[src/rtl/vc_flit_buffer.sv]
// Multi-VC flit buffer: per-VC registered FIFOs and a round-robin wormhole-locked output arbiter.
// Optional per-VC packet counters are built when VC_FLIT_BUFFER_STATS_EN is defined.

module vc_flit_fifo #(
    parameter int W     = 36,
    parameter int DEPTH = 4
) (
    input  logic         clk,
    input  logic         rst,
    input  logic         wr,
    input  logic [W-1:0] din,
    input  logic         rd,
    output logic [W-1:0] dout,
    output logic         empty,
    output logic         full
);
    localparam int AW = $clog2(DEPTH);

    logic [AW:0]  wp, rp;
    logic [W-1:0] mem [DEPTH];

    always_ff @(posedge clk) begin
        if (rst) begin
            wp <= '0;
            rp <= '0;
        end else begin
            if (wr && !full)  wp <= wp + (AW+1)'(1);
            if (rd && !empty) rp <= rp + (AW+1)'(1);
        end
    end

    always_ff @(posedge clk) begin
        if (wr && !full) mem[wp[AW-1:0]] <= din;
    end

    // The extra pointer bit tells a full ring from an empty one.
    assign empty = (wp == rp);
    assign full  = (wp[AW] != rp[AW]) && (wp[AW-1:0] == rp[AW-1:0]);
    assign dout  = mem[rp[AW-1:0]];
endmodule

module vc_flit_buffer #(
    parameter  int FLIT_WIDTH = 34,
    parameter  int N_VIRT_CHN = 2,
    parameter  int BUFF_DEPTH = 4,
    localparam int VC_W       = (N_VIRT_CHN > 1) ? $clog2(N_VIRT_CHN) : 1
) (
    input  logic                    clk_noc,
    input  logic                    arst_noc,
    input  logic                    bypass_i,
    input  logic                    in_valid_i,
    input  logic [FLIT_WIDTH-1:0]   in_data_i,
    input  logic [VC_W-1:0]         in_vc_i,
    input  logic [1:0]              in_type_i,
    output logic [N_VIRT_CHN-1:0]   in_ready_o,
    output logic                    out_valid_o,
    output logic [FLIT_WIDTH-1:0]   out_data_o,
    output logic [VC_W-1:0]         out_vc_o,
    output logic [1:0]              out_type_o,
    input  logic                    out_ready_i,
    output logic [N_VIRT_CHN-1:0]   vc_empty_o,
    output logic [N_VIRT_CHN-1:0]   vc_full_o,
    output logic [N_VIRT_CHN*16-1:0] pkt_cnt_o
);
    typedef struct packed {
        logic [1:0]            typ;
        logic [FLIT_WIDTH-1:0] data;
    } flit_t;

    flit_t                  in_flit;
    flit_t [N_VIRT_CHN-1:0] head;
    logic  [N_VIRT_CHN-1:0] wr, rd, empty, full;
    logic                   lock, stall, any_vld, hs;
    logic  [VC_W-1:0]       lock_vc, rr_ptr, stall_vc, grant, scan;

    assign in_flit = '{typ: in_type_i, data: in_data_i};

    // Out-of-range VC indices match no lane, so such flits are dropped.
    for (genvar v = 0; v < N_VIRT_CHN; v++) begin : g_vc
        assign wr[v] = in_valid_i && !bypass_i && !arst_noc && (in_vc_i == VC_W'(v)) && !full[v];
        assign rd[v] = hs && (grant == VC_W'(v));
        vc_flit_fifo #(.W($bits(flit_t)), .DEPTH(BUFF_DEPTH)) u_fifo (
            .clk  (clk_noc),
            .rst  (arst_noc),
            .wr   (wr[v]),
            .din  (in_flit),
            .rd   (rd[v]),
            .dout (head[v]),
            .empty(empty[v]),
            .full (full[v])
        );
    end

    // Stalled offers keep their VC so a newly filled lower VC cannot steal the slot.
    always_comb begin
        grant   = rr_ptr;
        any_vld = 1'b0;
        scan    = '0;
        if (lock) begin
            grant   = lock_vc;
            any_vld = !empty[lock_vc];
        end else if (stall) begin
            grant   = stall_vc;
            any_vld = 1'b1;
        end else begin
            for (int i = N_VIRT_CHN-1; i >= 0; i--) begin
                scan = VC_W'((int'(rr_ptr) + i) % N_VIRT_CHN);
                if (!empty[scan]) begin
                    grant   = scan;
                    any_vld = 1'b1;
                end
            end
        end
    end

    always_comb begin
        out_valid_o = 1'b0;
        out_data_o  = head[grant].data;
        out_vc_o    = grant;
        out_type_o  = head[grant].typ;
        in_ready_o  = '0;
        if (!arst_noc) begin
            if (bypass_i) begin
                out_valid_o = in_valid_i;
                out_data_o  = in_data_i;
                out_vc_o    = in_vc_i;
                out_type_o  = in_type_i;
                in_ready_o  = {N_VIRT_CHN{out_ready_i}};
            end else begin
                out_valid_o = any_vld;
                in_ready_o  = ~full;
            end
        end
    end

    assign hs         = out_valid_o && out_ready_i && !bypass_i;
    assign vc_empty_o = empty;
    assign vc_full_o  = full;

    always_ff @(posedge clk_noc) begin
        if (arst_noc) begin
            lock     <= 1'b0;
            lock_vc  <= '0;
            rr_ptr   <= '0;
            stall    <= 1'b0;
            stall_vc <= '0;
        end else begin
            stall    <= !bypass_i && out_valid_o && !out_ready_i;
            stall_vc <= grant;
            if (hs) begin
                case (out_type_o)
                    2'b00: begin
                        lock    <= 1'b1;
                        lock_vc <= grant;
                    end
                    2'b10, 2'b11: begin
                        lock   <= 1'b0;
                        rr_ptr <= (grant == VC_W'(N_VIRT_CHN-1)) ? '0 : grant + VC_W'(1);
                    end
                    default: ;
                endcase
            end
        end
    end

`ifdef VC_FLIT_BUFFER_STATS_EN
    logic [N_VIRT_CHN-1:0][15:0] cnt;

    always_ff @(posedge clk_noc) begin
        if (arst_noc) begin
            cnt <= '0;
        end else begin
            for (int v = 0; v < N_VIRT_CHN; v++)
                if (rd[v] && out_type_o[1] && cnt[v] != 16'hFFFF) cnt[v] <= cnt[v] + 16'd1;
        end
    end

    assign pkt_cnt_o = cnt;
`else
    assign pkt_cnt_o = '0;
`endif
endmodule

[config.mk]
export PLATFORM = asap7
export DESIGN_NAME = vc_flit_buffer
export DESIGN_NICKNAME = d
export VERILOG_FILES = /design/src/rtl/vc_flit_buffer.sv
export SDC_FILE = /design/constraint.sdc
export NUM_CORES = 1
export LEC_CHECK = 0
export BUFFER_PORTS_ARGS = -buffer_cell BUFx4_ASAP7_75t_R
export CORE_MARGIN = 1
export CORE_UTILIZATION = 60
export CORNER = TC
export DETAILED_ROUTE_END_ITERATION = 12
export GPL_ROUTABILITY_DRIVEN = 0
export PLACE_DENSITY = 0.81
export SETUP_SLACK_MARGIN = 15.0
export SYNTH_ARGS = -nofsm -noshare
export SYNTH_HDL_FRONTEND = slang
export SYNTH_SLANG_ARGS = --single-unit
[constraint.sdc]
# times in ps, capacitances in fF
create_clock -name clk_noc -period 370 [get_ports clk_noc]
set_clock_uncertainty 5 [all_clocks]
set_input_delay 0 -clock clk_noc [delete_from_list [all_inputs] [get_ports clk_noc]]
set_output_delay 0 -clock clk_noc [all_outputs]
set_load 2 [all_outputs]
==> results.md, run 1 <==
- **outcome** finished, violations left
- **failing checks** setup timing
- **number of clock sinks** 309
- **Top delay family on crit path** compound AO/OA/AOI/OAI gates
- **Core Rows** 69
- **Crit path required time** 365 ps
- **layout-stage area growth over the synthesis result** 15.7%
- **worst stage delay on the critical path** 68 ps
- **fraction of the mapped netlist area in adder cells** 0.0608%
- **final core utilization** 70.9%
- **min Tclk post-route** 462 ps
- **Avg Synthesized Cell Area** 0.121 um2
- **VDD IR max** 3.71 mV
- **post-synthesis sequential area ratio** 41.7%
- **starting density of the core** 61.3%
- **number of instances on the worst hold path** 6
- **largest family of logic cells by synthesized area** simple AND/OR/NAND/NOR gates
- **number of antenna-violating nets in the routed design** 0
- **Design Area, Final** 250 um2
- **compound-gate portion of the synthesized area** 22.3%
- **type of the worst min-delay path** input port to flop
- **endpoint of the worst register-to-register path** rr_ptr$_SDFFE_PP0P_
- **routed vias/inst** 7.23
- **start-to-end type of the worst setup path** flop to output port
- **post-synth top area cell** DFFHQNx1_ASAP7_75t_R
- **maximum clock frequency** 2.16 GHz
- **worst-path maximum fanout** 6
- **Avg WL per Cell** 2.08 um
- **synthesized instance count** 1781
- **worst relative slew slack** 47.3%
- **endpoint with the worst hold slack** g_vc[1].u_fifo.mem[3][34]$_DFFE_PP_
- **warnings from Yosys** 1
- **post-synthesis sequential element count** 309
- **sum of buffers and inverters on the critical path** 2
- **die extent in x** 21.0 um
- **type of destination of the critical path** output port
- **clock share of power** 30.6%
- **Slowest cell on crit path** DFFHQNx1_ASAP7_75t_R
- **number of nets in the layout** 2044
- **slack of the worst reg-to-reg path** -32 ps
- **part of the power in registers** 47.6%
- **simple-gate area share of the yosys netlist** 24.4%
- **total inserted antenna cells** 0
- **worst r2r path cells** 13
- **Final Hold Viols** 0
- **Post-DP Area** 222 um2
- **Inserted Clock Buffers** 37
- **post-layout worst setup margin** -92.3 ps
- **Net Sw Power** 0.000640 W
- **maximum number of pins on one net before global-route repair** 93
- **number of detailed-routing iterations run before antenna repair** 4
- **Total Power Consumption** 0.00262 W
- **max-slew violation count** 0
- **die footprint** 440 um2
- **top cell type's share of synthesized area** 41.7%
- **total global-route track usage** 11.9%
- **first-pass GRT wire length** 6880 um
- **post-CTS clock slew at the launch and capture registers of the worst setup and hold paths** 17 ps
- **DRC** 0
- **number of different library cells in the post-synthesis netlist** 32
- **instance count on the critical path** 9
- **CTS HTree Levels** 2
- **switch share** 24.5%
- **final worst path period share** 125%
- **detailed-route via count** 15.7k
- **max-capacitance violation count** 0
- **relative contribution of combinational cells to total power** 21.7%
- **Worst Max-Slew Pin Slew** 169 ps
- **leakage power figure** 240 nW
- **startpoint type of the worst setup path** flop
- **sequence of cells on the critical path** XOR2x2 -> OR3x2 -> OA211x2 -> OA21x2 -> BUFx6f -> OR3x1 -> AND3x1 -> AO21x1 -> BUFx4f
- **total internal power** 0.00198 W
- **post-synthesis cell area** 216 um2
- **via count of the first global-routing pass** 14.3k
- **pwr/cell area** 10500 nW/um2
- **most area-consuming cells after synthesis** DFFHQNx1_ASAP7_75t_R (42%), AO21x1_ASAP7_75t_R (13%), NOR2x1_ASAP7_75t_R (12%)
- **IO Port Bufs** 85
- **number of I/O pins** 118
- **clock tree buffer depth** 3
- **number of failing setup endpoints in the final timing report** 48
- **vertical die dimension** 21.0 um
- **TritonCTS clock tree** done
- **total routed wirelength** 4510 um
- **Worst R2R Start** g_vc[1].u_fifo.wp[1]$_SDFFE_PP0P_
- **share of post-route cells with drive strength above 1** 31.1%
- **async set-reset flop share out of synthesis** 0%
- **initial detailed-routing violation count** 378
- **Crit path arrival time** 457 ps
- **RSZ-0062 raised after global routing** yes
- **root buf cell** BUFx4_ASAP7_75t_R
- **min-delay src** in_type_i[0]
- **hpwl dp** 2590 um
- **synthesized-area fraction occupied by xor and xnor cells** 1.34%
- **clock insertion delay at the later pin of the skew report** 99 ps
- **pre-CTS setup slack** 7.57 ps
- **overflow left after global routing** 0
- **predominant post-synthesis flop cell** DFFHQNx1_ASAP7_75t_R
- **placeable core region** 352 um2
## placed cells by master, fill, tap and decap left out, drive strengths merged
cell,Yosys,routed
AO32,1,1
NOR3,1,1
INV,164,165
DFFHQN,309,309
AND4,4,4
OA211,146,146
OR2,3,3
NAND2,145,145
OAI21,5,5
AO21,331,331
TIELO,1,32
NOR2,294,294
BUF,198,412
NAND3,1,1
AND3,44,44
OR3,73,73
OA21,10,11
XOR2,6,6
AND5,2,2
OA222,1,1
AND2,24,24
AO211,1,1
OR4,4,4
MAJ,1,1
XNOR2,12,12
## cell families (layout without fill, tap and decap cells)
kind of cell | Yosys count | count (layout)
other | 1 | 32
flip-flops | 309 | 309
XOR/XNOR | 18 | 18
buffers and inverters | 362 | 577
AND/OR/NAND/NOR | 595 | 595
adder cells (fa/ha/maj) | 1 | 1
AO/OA/AOI/OAI | 495 | 496
## through the flow
step	std cells	setup TNS, ps	hold WS (ps)
after CTS	2143	-2950	1.13
after floorplan	1812	0	1.18
final	2166	-3344	5.31
after global routing	2166	-3851	0.387
after detailed placement	1888	0	31.5
after global placement	1888	0	30.8
## routing by layer
metal	global-route usage [%]	routed length, um	vias to the layer above
M5	2.59	123	0
M4	2.52	534	135
M1	-	-	6204
M6	0	0	0
M7	0	0	-
M2	27.6	1600	8306
M3	25.2	2250	1020
## how the worst max path moves through the flow
stage / start / to / slack, ps
after floorplan: g_vc[1].u_fifo.wp[1]$_SDFFE_PP0P_ / g_vc[0].u_fifo.rp[2]$_SDFFE_PP0P_ / 24
after global placement: g_vc[1].u_fifo.rp[2]$_SDFFE_PP0P_ / g_vc[1].u_fifo.wp[2]$_SDFFE_PP0P_ / 12
after detailed placement: g_vc[1].u_fifo.wp[1]$_SDFFE_PP0P_ / out_data_o[8] / 8
after CTS: g_vc[1].u_fifo.wp[1]$_SDFFE_PP0P_ / out_data_o[14] / -87
after global routing: g_vc[1].u_fifo.wp[1]$_SDFFE_PP0P_ / out_data_o[5] / -104
final: g_vc[1].u_fifo.wp[1]$_SDFFE_PP0P_ / out_data_o[25] / -92
## area by class of cell
cell class / count / area, um2
multi-input cells: 1110 / 104
fillers: 1769 / 102
flip-flops and latches: 309 / 90.2
repair buffers: 348 / 33.5
clock buffers: 64 / 9.11
inverters: 164 / 7.22
well taps: 138 / 4.02
tie cells: 32 / 1.40
clock inverters: 1 / 0.117
## power by group through the flow
stage	Sequential, W	Clock [W]	Combinational (W)
2_1_floorplan	0.00127	0	0.000430
3_3_place_gp	0.00127	0	0.000501
3_5_place_dp	0.00128	0	0.000505
4_1_cts	0.00125	0.000802	0.000555
5_1_grt	0.00125	0.000836	0.000594
6_report	0.00125	0.000800	0.000569
## synth_stat cells, types with 3 or more instances
| master | count |
|---|---|
| AO21x1_ASAP7_75t_R | 331 |
| DFFHQNx1_ASAP7_75t_R | 309 |
| NOR2x1_ASAP7_75t_R | 293 |
| BUFx2_ASAP7_75t_R | 184 |
| INVx1_ASAP7_75t_R | 163 |
| OA211x2_ASAP7_75t_R | 146 |
| NAND2x1_ASAP7_75t_R | 145 |
| OR3x1_ASAP7_75t_R | 71 |
| AND3x1_ASAP7_75t_R | 44 |
| AND2x2_ASAP7_75t_R | 22 |
| BUFx3_ASAP7_75t_R | 12 |
| XNOR2x2_ASAP7_75t_R | 11 |
| OA21x2_ASAP7_75t_R | 10 |
| XOR2x2_ASAP7_75t_R | 6 |
| OAI21x1_ASAP7_75t_R | 5 |
| AND4x1_ASAP7_75t_R | 4 |
| OR4x1_ASAP7_75t_R | 4 |
| OR2x2_ASAP7_75t_R | 3 |
## state kept, by name, indices dropped and copies added, names as in the netlist, named ones only
name and cells:
g_vc.u_fifo.mem 288, g_vc.u_fifo.rp 6, g_vc.u_fifo.wp 6, lock 1, lock_vc 1, rr_ptr 1
stall 1, stall_vc 1
## worst register-to-register path, delay by kind of cell (launching register included)
kind | cells | stage delay (ps)
compound gates | 5 | 131
buf+inv | 6 | 108
flops | 1 | 68
xor+xnor | 1 | 41
simple gates | 1 | 36
## repair_timing
item / 4_1_cts / 5_1_grt
resized for setup: 45 / 37
endpoints found under the setup margin: 40 / 96
pin swaps: 17 / 23
hold buffers: 181 / 3
setup buffers: 5 / 20
cloned: 4 / 1
hold endpoints to repair: 309 / 6
(Power assumes the default switching activity.)
==> run 2, diff against run 1 <==
--- a/config.mk
+++ b/config.mk
@@ -5,13 +5,14 @@
 export SDC_FILE = /design/constraint.sdc
 export NUM_CORES = 1
 export LEC_CHECK = 0
+export ABC_AREA = 1
 export BUFFER_PORTS_ARGS = -buffer_cell BUFx4_ASAP7_75t_R
 export CORE_MARGIN = 1
 export CORE_UTILIZATION = 60
 export CORNER = TC
 export DETAILED_ROUTE_END_ITERATION = 12
 export GPL_ROUTABILITY_DRIVEN = 0
-export PLACE_DENSITY = 0.81
+export PLACE_DENSITY = 0.88
 export SETUP_SLACK_MARGIN = 15.0
 export SYNTH_ARGS = -nofsm -noshare
 export SYNTH_HDL_FRONTEND = slang
==> run 2 against run 1 <==
Effect of this change: the run still ends with setup timing unresolved; non-clock buffer count grew 3; cell count down 4.4%; utilization increased by 0.53 points; critical path type unchanged; largest cell class unchanged.
==> results.md, run 2 <==
- **number of detailed-routing iterations run before antenna repair** 4, unchanged
- **outcome** finished, violations left
- **pwr/cell area** 10300 nW/um2, -1.2%
- **Worst Hold Margin** 4.17 ps, -1.13 ps
- **IO Port Bufs** 85, unchanged
- **routed vias/inst** 7.57, +4.6%
- **max-slew violation count** 0, unchanged
- **most area-consuming cells after synthesis** DFFHQNx1_ASAP7_75t_R (42%), AO21x1_ASAP7_75t_R (13%), NOR2x1_ASAP7_75t_R (12%)
- **number of instances on the worst hold path** 7, +1
- **layout-stage area growth over the synthesis result** 17.1%
- **length of routed wiring on M2** 1600 um, +0.13%
- **Avg WL per Cell** 2.26 um, +8.7%
- **min-delay src** bypass_i
- **Crit path arrival time** 431 ps, -26 ps
- **leakage power figure** 242 nW, +0.46%
- **root buf cell** BUFx4_ASAP7_75t_R
- **first-pass GRT wire length** 6740 um, -1.9%
- **worst-path maximum fanout** 20, +14
- **number of different library cells in the post-synthesis netlist** 27, -16%
- **share of post-route cells with drive strength above 1** 27.9%, -3.2 points
- **post-CTS clock slew at the launch and capture registers of the worst setup and hold paths** 17 ps, about the same
- **detailed-route via count** 15.7k, +0.038%
- **Post-DP Area** 220 um2, -1.0%
- **total inserted antenna cells** 0, unchanged
- **post-synth top area cell** DFFHQNx1_ASAP7_75t_R
- **slack of the worst reg-to-reg path** 5 ps, +37 ps
- **type of the worst min-delay path** input port to flop
- **M3 routed wirelength** 2310 um, +2.7%
- **endpoint with the worst hold slack** stall$_SDFF_PP0_
- **max-capacitance violation count** 0, unchanged
- **Final Hold Viols** 0, unchanged
- **endpoint of the worst register-to-register path** g_vc[0].u_fifo.mem[3][11]$_DFFE_PP_
- **RSZ-0062 raised after global routing** yes
- **maximum clock frequency** 2.29 GHz, +6.0%
- **post-synthesis cell area** 215 um2, -0.41%
- **Worst R2R Start** g_vc[0].u_fifo.wp[2]$_SDFFE_PP0P_
- **clock tree buffer depth** 3, unchanged
- **starting density of the core** 61.0%, -0.25 points
- **failing checks** setup timing
- **number of I/O pins** 118, unchanged
- **number of flip-flops under the largest register name** 288, unchanged
- **VDD IR max** 3.88 mV, +4.4%
- **total global-route track usage** 11.6%, -0.37 points
- **worst r2r path cells** 12, -1
- **post-synthesis sequential element count** 309, unchanged
- **type of destination of the critical path** output port
- **number of nets in the layout** 1949, -4.6%
- **leading cell types by count after synthesis** AO21x1_ASAP7_75t_R (309), DFFHQNx1_ASAP7_75t_R (309), NOR2x1_ASAP7_75t_R (304)
- **Crit path required time** 365 ps, about the same
- **initial detailed-routing violation count** 380, +0.53%
- **post-layout worst setup margin** -65.9 ps, +26.4 ps
- **TritonCTS clock tree** done
- **Avg Synthesized Cell Area** 0.127 um2, +5.1%
- **Core Rows** 69, unchanged
- **maximum number of pins on one net before global-route repair** 73, -22%
- **Worst Max-Slew Pin Slew** 164 ps, -5.11 ps
- **placeable core region** 352 um2, unchanged
- **hpwl dp** 2570 um, -0.65%
- **synthesized instance count** 1688, -5.2%
- **overflow left after global routing** 0, unchanged
- **vertical die dimension** 20.9 um, -0.19%
- **start-to-end type of the worst setup path** flop to output port
- **predominant post-synthesis flop cell** DFFHQNx1_ASAP7_75t_R
- **M4 layer wire length in the routed design** 658 um, +23%
- **total routed wirelength** 4690 um, +3.9%
- **post-synthesis sequential area ratio** 41.9%, +0.17 points
- **warnings from Yosys** 1, unchanged
- **die footprint** 438 um2, -0.38%
- **min Tclk post-route** 436 ps, -26.4 ps
- **top cell type's share of synthesized area** 41.9%, +0.17 points
- **Critical path origin** g_vc[0].u_fifo.wp[2]$_SDFFE_PP0P_
- **die extent in x** 20.9 um, -0.19%
- **clock insertion delay at the later pin of the skew report** 100 ps, about the same
- **async set-reset flop share out of synthesis** 0%, unchanged
- **commonest cells after routing, fill and taps aside** AO21x1_ASAP7_75t_R (309), DFFHQNx1_ASAP7_75t_R (307), NOR2x1_ASAP7_75t_R (296)
- **number of failing setup endpoints in the final timing report** 37, -23%
- **number of antenna-violating nets in the routed design** 0, unchanged
- **final worst path period share** 118%, -7.1 points
- **number of clock sinks** 309, unchanged
- **startpoint type of the worst setup path** flop
- **via count of the first global-routing pass** 14.0k, -2.2%
- **worst relative slew slack** 48.9%, +1.6 points
- **DRC** 0, unchanged
- **Inserted Clock Buffers** 37, unchanged
- **leading cell type in the layout, fill and taps excluded** AO21x1_ASAP7_75t_R
- **Design Area, Final** 252 um2, +0.74%
- **CTS HTree Levels** 2, unchanged
==> run 2: cell types whose count changed after synthesis, moves of 24 or more <==
| cell | delta |
|---|---|
| INVx1_ASAP7_75t_R | -134 |
| OA21x2_ASAP7_75t_R | +32 |
| OR3x1_ASAP7_75t_R | -65 |
| AO32x1_ASAP7_75t_R | +101 |
| AOI21x1_ASAP7_75t_R | +81 |
| NAND2x1_ASAP7_75t_R | +68 |
| AND3x1_ASAP7_75t_R | -29 |
| OR2x2_ASAP7_75t_R | +31 |
| OA211x2_ASAP7_75t_R | -146 |
| BUFx3_ASAP7_75t_R | +28 |
| BUFx2_ASAP7_75t_R | -24 |
==> run 2: power breakdown <==
| group | switching [W] | internal [W] |
|---|---|---|
| logic | 0.000196 | 0.000311 |
| registers | 0.0000877 | 0.00115 |
| clock network | 0.000360 | 0.000497 |
| total | 0.000643 | 0.00196 |
==> run 2: area by class of cell <==
cell class / instances / area, um2
multi-input cells: 1145 / 109
fillers: 1510 / 101
flip-flops and latches: 309 / 90.2
repair buffers: 351 / 35.7
clock buffers: 62 / 9.75
well taps: 138 / 4.02
inverters: 31 / 1.49
tie cells: 32 / 1.40
clock inverters: 3 / 0.248
==> run 2: stage by stage <==
step	power, W	worst slack [ps]	util, %	instances	TNS [ps]
final	0.00260	-65.9	71.5	2071	-2191
after global routing	0.00266	-83.6	71.5	2071	-2747
after CTS	0.00258	-56.4	69.3	2037	-1925
after detailed placement	0.00172	22.3	62.3	1784	0
after global placement	0.00171	29.3	62.3	1784	0
after floorplan	0.00163	35.1	-	1719	0
==> run 2: how the worst max path moves through the flow <==
stage | end | cells after the start
2_1_floorplan | rr_ptr$_SDFFE_PP0P_ | 13
3_3_place_gp | rr_ptr$_SDFFE_PP0P_ | 12
3_5_place_dp | rr_ptr$_SDFFE_PP0P_ | 12
4_1_cts | out_data_o[0] | 11
5_1_grt | out_data_o[0] | 10
6_report | out_data_o[4] | 10
==> run 2: what timing repair did <==
item,in CTS,in global routing
hold buffers,173,0
setup endpoints to repair,37,144
pin swaps,10,30
resized for setup,19,91
endpoints found under the hold margin,308,0
gates cloned,3,13
setup buffers,12,22
==> run 2: cells by family (layout without fill, tap and decap cells) <==
group | count (synthesis) | count (layout) | share of synthesized area, %
simple gates | 591 | 591 | 24.4
compound gates | 546 | 546 | 25.2
other cells | 1 | 32 | 0.0204
flops | 309 | 309 | 41.9
buf+inv | 233 | 447 | 7.83
xor+xnor | 8 | 8 | 0.597
==> run 2: metal layers <==
layer / global-route usage [%] / part of all wire [%]
M4: 2.69 / 14
M3: 24.3 / 49
M7: 0 / 0
M2: 26.9 / 34
M5: 2.20 / 2.4
M6: 0 / 0
==> run 2: worst max-delay path: stages (launching register included) <==
cell	delay, ps
DFFHQNx1_ASAP7_75t_R	66
XOR2x2_ASAP7_75t_R	47
BUFx6f_ASAP7_75t_R	19
NOR3x2_ASAP7_75t_R	18
OAI21x1_ASAP7_75t_R	17
NOR2x1_ASAP7_75t_R	17
OAI21x1_ASAP7_75t_R	22
BUFx6f_ASAP7_75t_R	30
OA21x2_ASAP7_75t_R	29
AO32x1_ASAP7_75t_R	28
BUFx4_ASAP7_75t_R	29
==> run 3, diff against run 2 <==
--- a/config.mk
+++ b/config.mk
@@ -7,6 +7,8 @@
 export LEC_CHECK = 0
 export ABC_AREA = 1
 export BUFFER_PORTS_ARGS = -buffer_cell BUFx4_ASAP7_75t_R
+export CAP_MARGIN = 0
+export CORE_ASPECT_RATIO = 1.2
 export CORE_MARGIN = 1
 export CORE_UTILIZATION = 60
 export CORNER = TC
==> run 3 against run 2 <==
Effect of this change: the run still ends with setup timing unresolved; final area down 0.50%; fmax is 0.23% lower; critical path depth up 1; global-route usage grew 0.37 points; clock-buffer cell count decreased by 3; sequential cell count is the same; wire length shrank 3.8%; first-iteration DRC count decreased by 16%; worst hold slack better by 4.0 ps; combinational power increased by 2%; largest cell class unchanged.
==> results.md, run 3 (synthesis gave the netlist of run 2 again) <==
- **maximum clock frequency** 2.29 GHz, -0.23%
- **length of routed wiring on M2** 1530 um, -4.3%
- **placeable core region** 353 um2, +0.39%
- **area of combinational cells with multiple inputs** 109 um2, +0.24%
- **Avg WL per Cell** 2.18 um, -3.9%
- **IO Port Bufs** 85, unchanged
- **CTS HTree Levels** 2, unchanged
- **Seq. cell area** 90.2 um2, unchanged
- **share of post-route cells with drive strength above 1** 27.8%, -0.072 points
- **clock insertion delay at the later pin of the skew report** 97 ps, -3 ps
- **die footprint** 438 um2, about the same
- **startpoint type of the worst setup path** flop
- **outcome** finished, violations left
- **total inserted antenna cells** 0, unchanged
- **worst relative slew slack** 50.2%, +1.3 points
- **worst-path maximum fanout** 9, -55%
- **root buf cell** BUFx4_ASAP7_75t_R
- **Critical path origin** g_vc[0].u_fifo.wp[0]$_SDFFE_PP0P_
- **M3 routed wirelength** 2290 um, -0.78%
- **max-slew violation count** 0, unchanged
- **start-to-end type of the worst setup path** flop to output port
- **maximum number of pins on one net before global-route repair** 73, unchanged
- **die extent in x** 19.3 um, -7.9%
- **Crit path required time** 365 ps, about the same
- **Crit path arrival time** 432 ps, about the same
- **number of clock sinks** 309, unchanged
- **first-pass GRT wire length** 6880 um, +2.1%
- **Worst R2R Start** g_vc[0].u_fifo.wp[0]$_SDFFE_PP0P_
- **Core Rows** 76, +10%
- **leading cell type in the layout, fill and taps excluded** AO21x1_ASAP7_75t_R
- **vertical die dimension** 22.7 um, +8.6%
- **overflow left after global routing** 0, unchanged
- **Final Hold Viols** 0, unchanged
- **Inserted Clock Buffers** 36, -2.7%
- **starting density of the core** 60.8%, -0.24 points
- **RSZ-0062 raised after global routing** yes
- **Worst Max-Slew Pin Slew** 159 ps, -4.22 ps
- **min-delay src** in_data_i[30]
- **final worst path period share** 118%, +0.27 points
- **leakage power figure** 238 nW, -1.6%
- **number of flip-flops under the largest register name** 288, unchanged
- **Post-DP Area** 220 um2, +0.23%
- **commonest cells after routing, fill and taps aside** AO21x1_ASAP7_75t_R (309), DFFHQNx1_ASAP7_75t_R (307), NOR2x1_ASAP7_75t_R (288)
- **number of antenna-violating nets in the routed design** 0, unchanged
- **number of failing setup endpoints in the final timing report** 46, +24%
- **number of I/O pins** 118, unchanged
- **Worst Hold Margin** 8.18 ps, +4.01 ps
- **hpwl dp** 2520 um, -1.9%
- **setup_tns** -2337 ps, -146 ps
- **max-capacitance violation count** 0, unchanged
- **type of the worst min-delay path** input port to flop
- **post-layout worst setup margin** -66.9 ps, -0.999 ps
- **failing checks** setup timing
- **M4 layer wire length in the routed design** 576 um, -12%
- **number of nets in the layout** 1938, -0.56%
- **routed vias/inst** 7.41, -2.0%
- **VDD IR max** 3.38 mV, -13%
- **Design Area, Final** 250 um2, -0.50%
- **min Tclk post-route** 437 ps, +0.999 ps
- **total routed wirelength** 4510 um, -3.8%
- **detailed-route via count** 15.4k, -2.0%
- **filler cell count in the final layout** 1510, unchanged
- **TritonCTS clock tree** done
- **initial detailed-routing violation count** 319, -16%
- **via count of the first global-routing pass** 14.4k, +3.0%
- **type of destination of the critical path** output port
- **total global-route track usage** 11.9%, +0.37 points
- **pwr/cell area** 10200 nW/um2, -1.5%
- **number of detailed-routing iterations run before antenna repair** 4, unchanged
- **post-CTS clock slew at the launch and capture registers of the worst setup and hold paths** 17 ps, about the same
- **layout-stage area growth over the synthesis result** 16.5%
- **clock tree buffer depth** 3, unchanged
- **DRC** 0, unchanged
## run 3: changes by cell type in the layout (fill, tap and decap cells not counted), moves of 3 or more
cell,delta
BUFx2_ASAP7_75t_R,-7
BUFx4f_ASAP7_75t_R,+10
BUFx8_ASAP7_75t_R,-3
BUFx6f_ASAP7_75t_R,-5
BUFx24_ASAP7_75t_R,-3
BUFx4_ASAP7_75t_R,-11
NOR2x2_ASAP7_75t_R,+8
NOR2x1_ASAP7_75t_R,-8
## run 3: power by group
group	internal, W	switching, W	total [W]	leakage [nW]
Combinational	0.000317	0.000198	0.000515	158
Sequential	0.00115	0.0000887	0.00124	67.8
Clock	0.000447	0.000350	0.000797	12.0
## run 3: critical path: stages, from the launching register on
cell and delay (ps):
DFFHQNx1_ASAP7_75t_R 66, XOR2x2_ASAP7_75t_R 49, NOR2x2_ASAP7_75t_R 16, NAND2x2_ASAP7_75t_R 18, OAI21x1_ASAP7_75t_R 13, NAND2x1_ASAP7_75t_R 17
AOI21x1_ASAP7_75t_R 22, BUFx6f_ASAP7_75t_R 29, BUFx12f_ASAP7_75t_R 19, OR2x2_ASAP7_75t_R 24, AO32x1_ASAP7_75t_R 34, BUFx4f_ASAP7_75t_R 23
## run 3: cell type report
type                    count  share of cell area (%)
multi-input cells        1145                    43.6
tie cells                  32                   0.559
clock buffers              59                    3.55
clock inverters             3                  0.0874
inverters                  31                   0.588
flip-flops and latches    309                    36.0
repair buffers            341                    13.8
well taps                 152                    1.77
## run 3: routing by layer
layer | track usage, % | up-vias | part of all wire [%]
M7 | 0 | - | 0
M5 | 2.09 | 0 | 2.3
M6 | 0 | 0 | 0
M4 | 3.57 | 101 | 13
M2 | 26.4 | 8232 | 34
M1 | - | 6012 | -
M3 | 25.8 | 1014 | 51
## run 3: timing repair
action,CTS,global route
setup endpoints to repair,37,105
cloned,4,7
resized for setup,62,47
setup buffers,20,12
endpoints found under the hold margin,308,0
hold buffers,169,0
pin swaps,17,35
## run 3: path summary, 6_finish.rpt
kind / slack [ps] / end / depth (start not counted)
worst min register to register: 67 / g_vc[0].u_fifo.mem[0][34]$_DFFE_PP_ / 2
worst max-delay path: -67 / out_data_o[17] / 11
worst max register to register: -11 / flop / 14
worst min-delay path: 8 / g_vc[1].u_fifo.mem[3][30]$_DFFE_PP_ / 6
## run 3: through the flow
stage | cells | worst slack [ps] | utilization, % | total power, W
6_report | 2072 | -66.9 | 70.8 | 0.00255
5_1_grt | 2072 | -80.5 | 70.8 | 0.00261
3_5_place_dp | 1801 | 16.8 | 62.2 | 0.00172
2_1_floorplan | 1719 | 35.1 | - | 0.00163
3_3_place_gp | 1801 | 23.4 | 62.2 | 0.00171
4_1_cts | 2056 | -59.6 | 69.5 | 0.00254
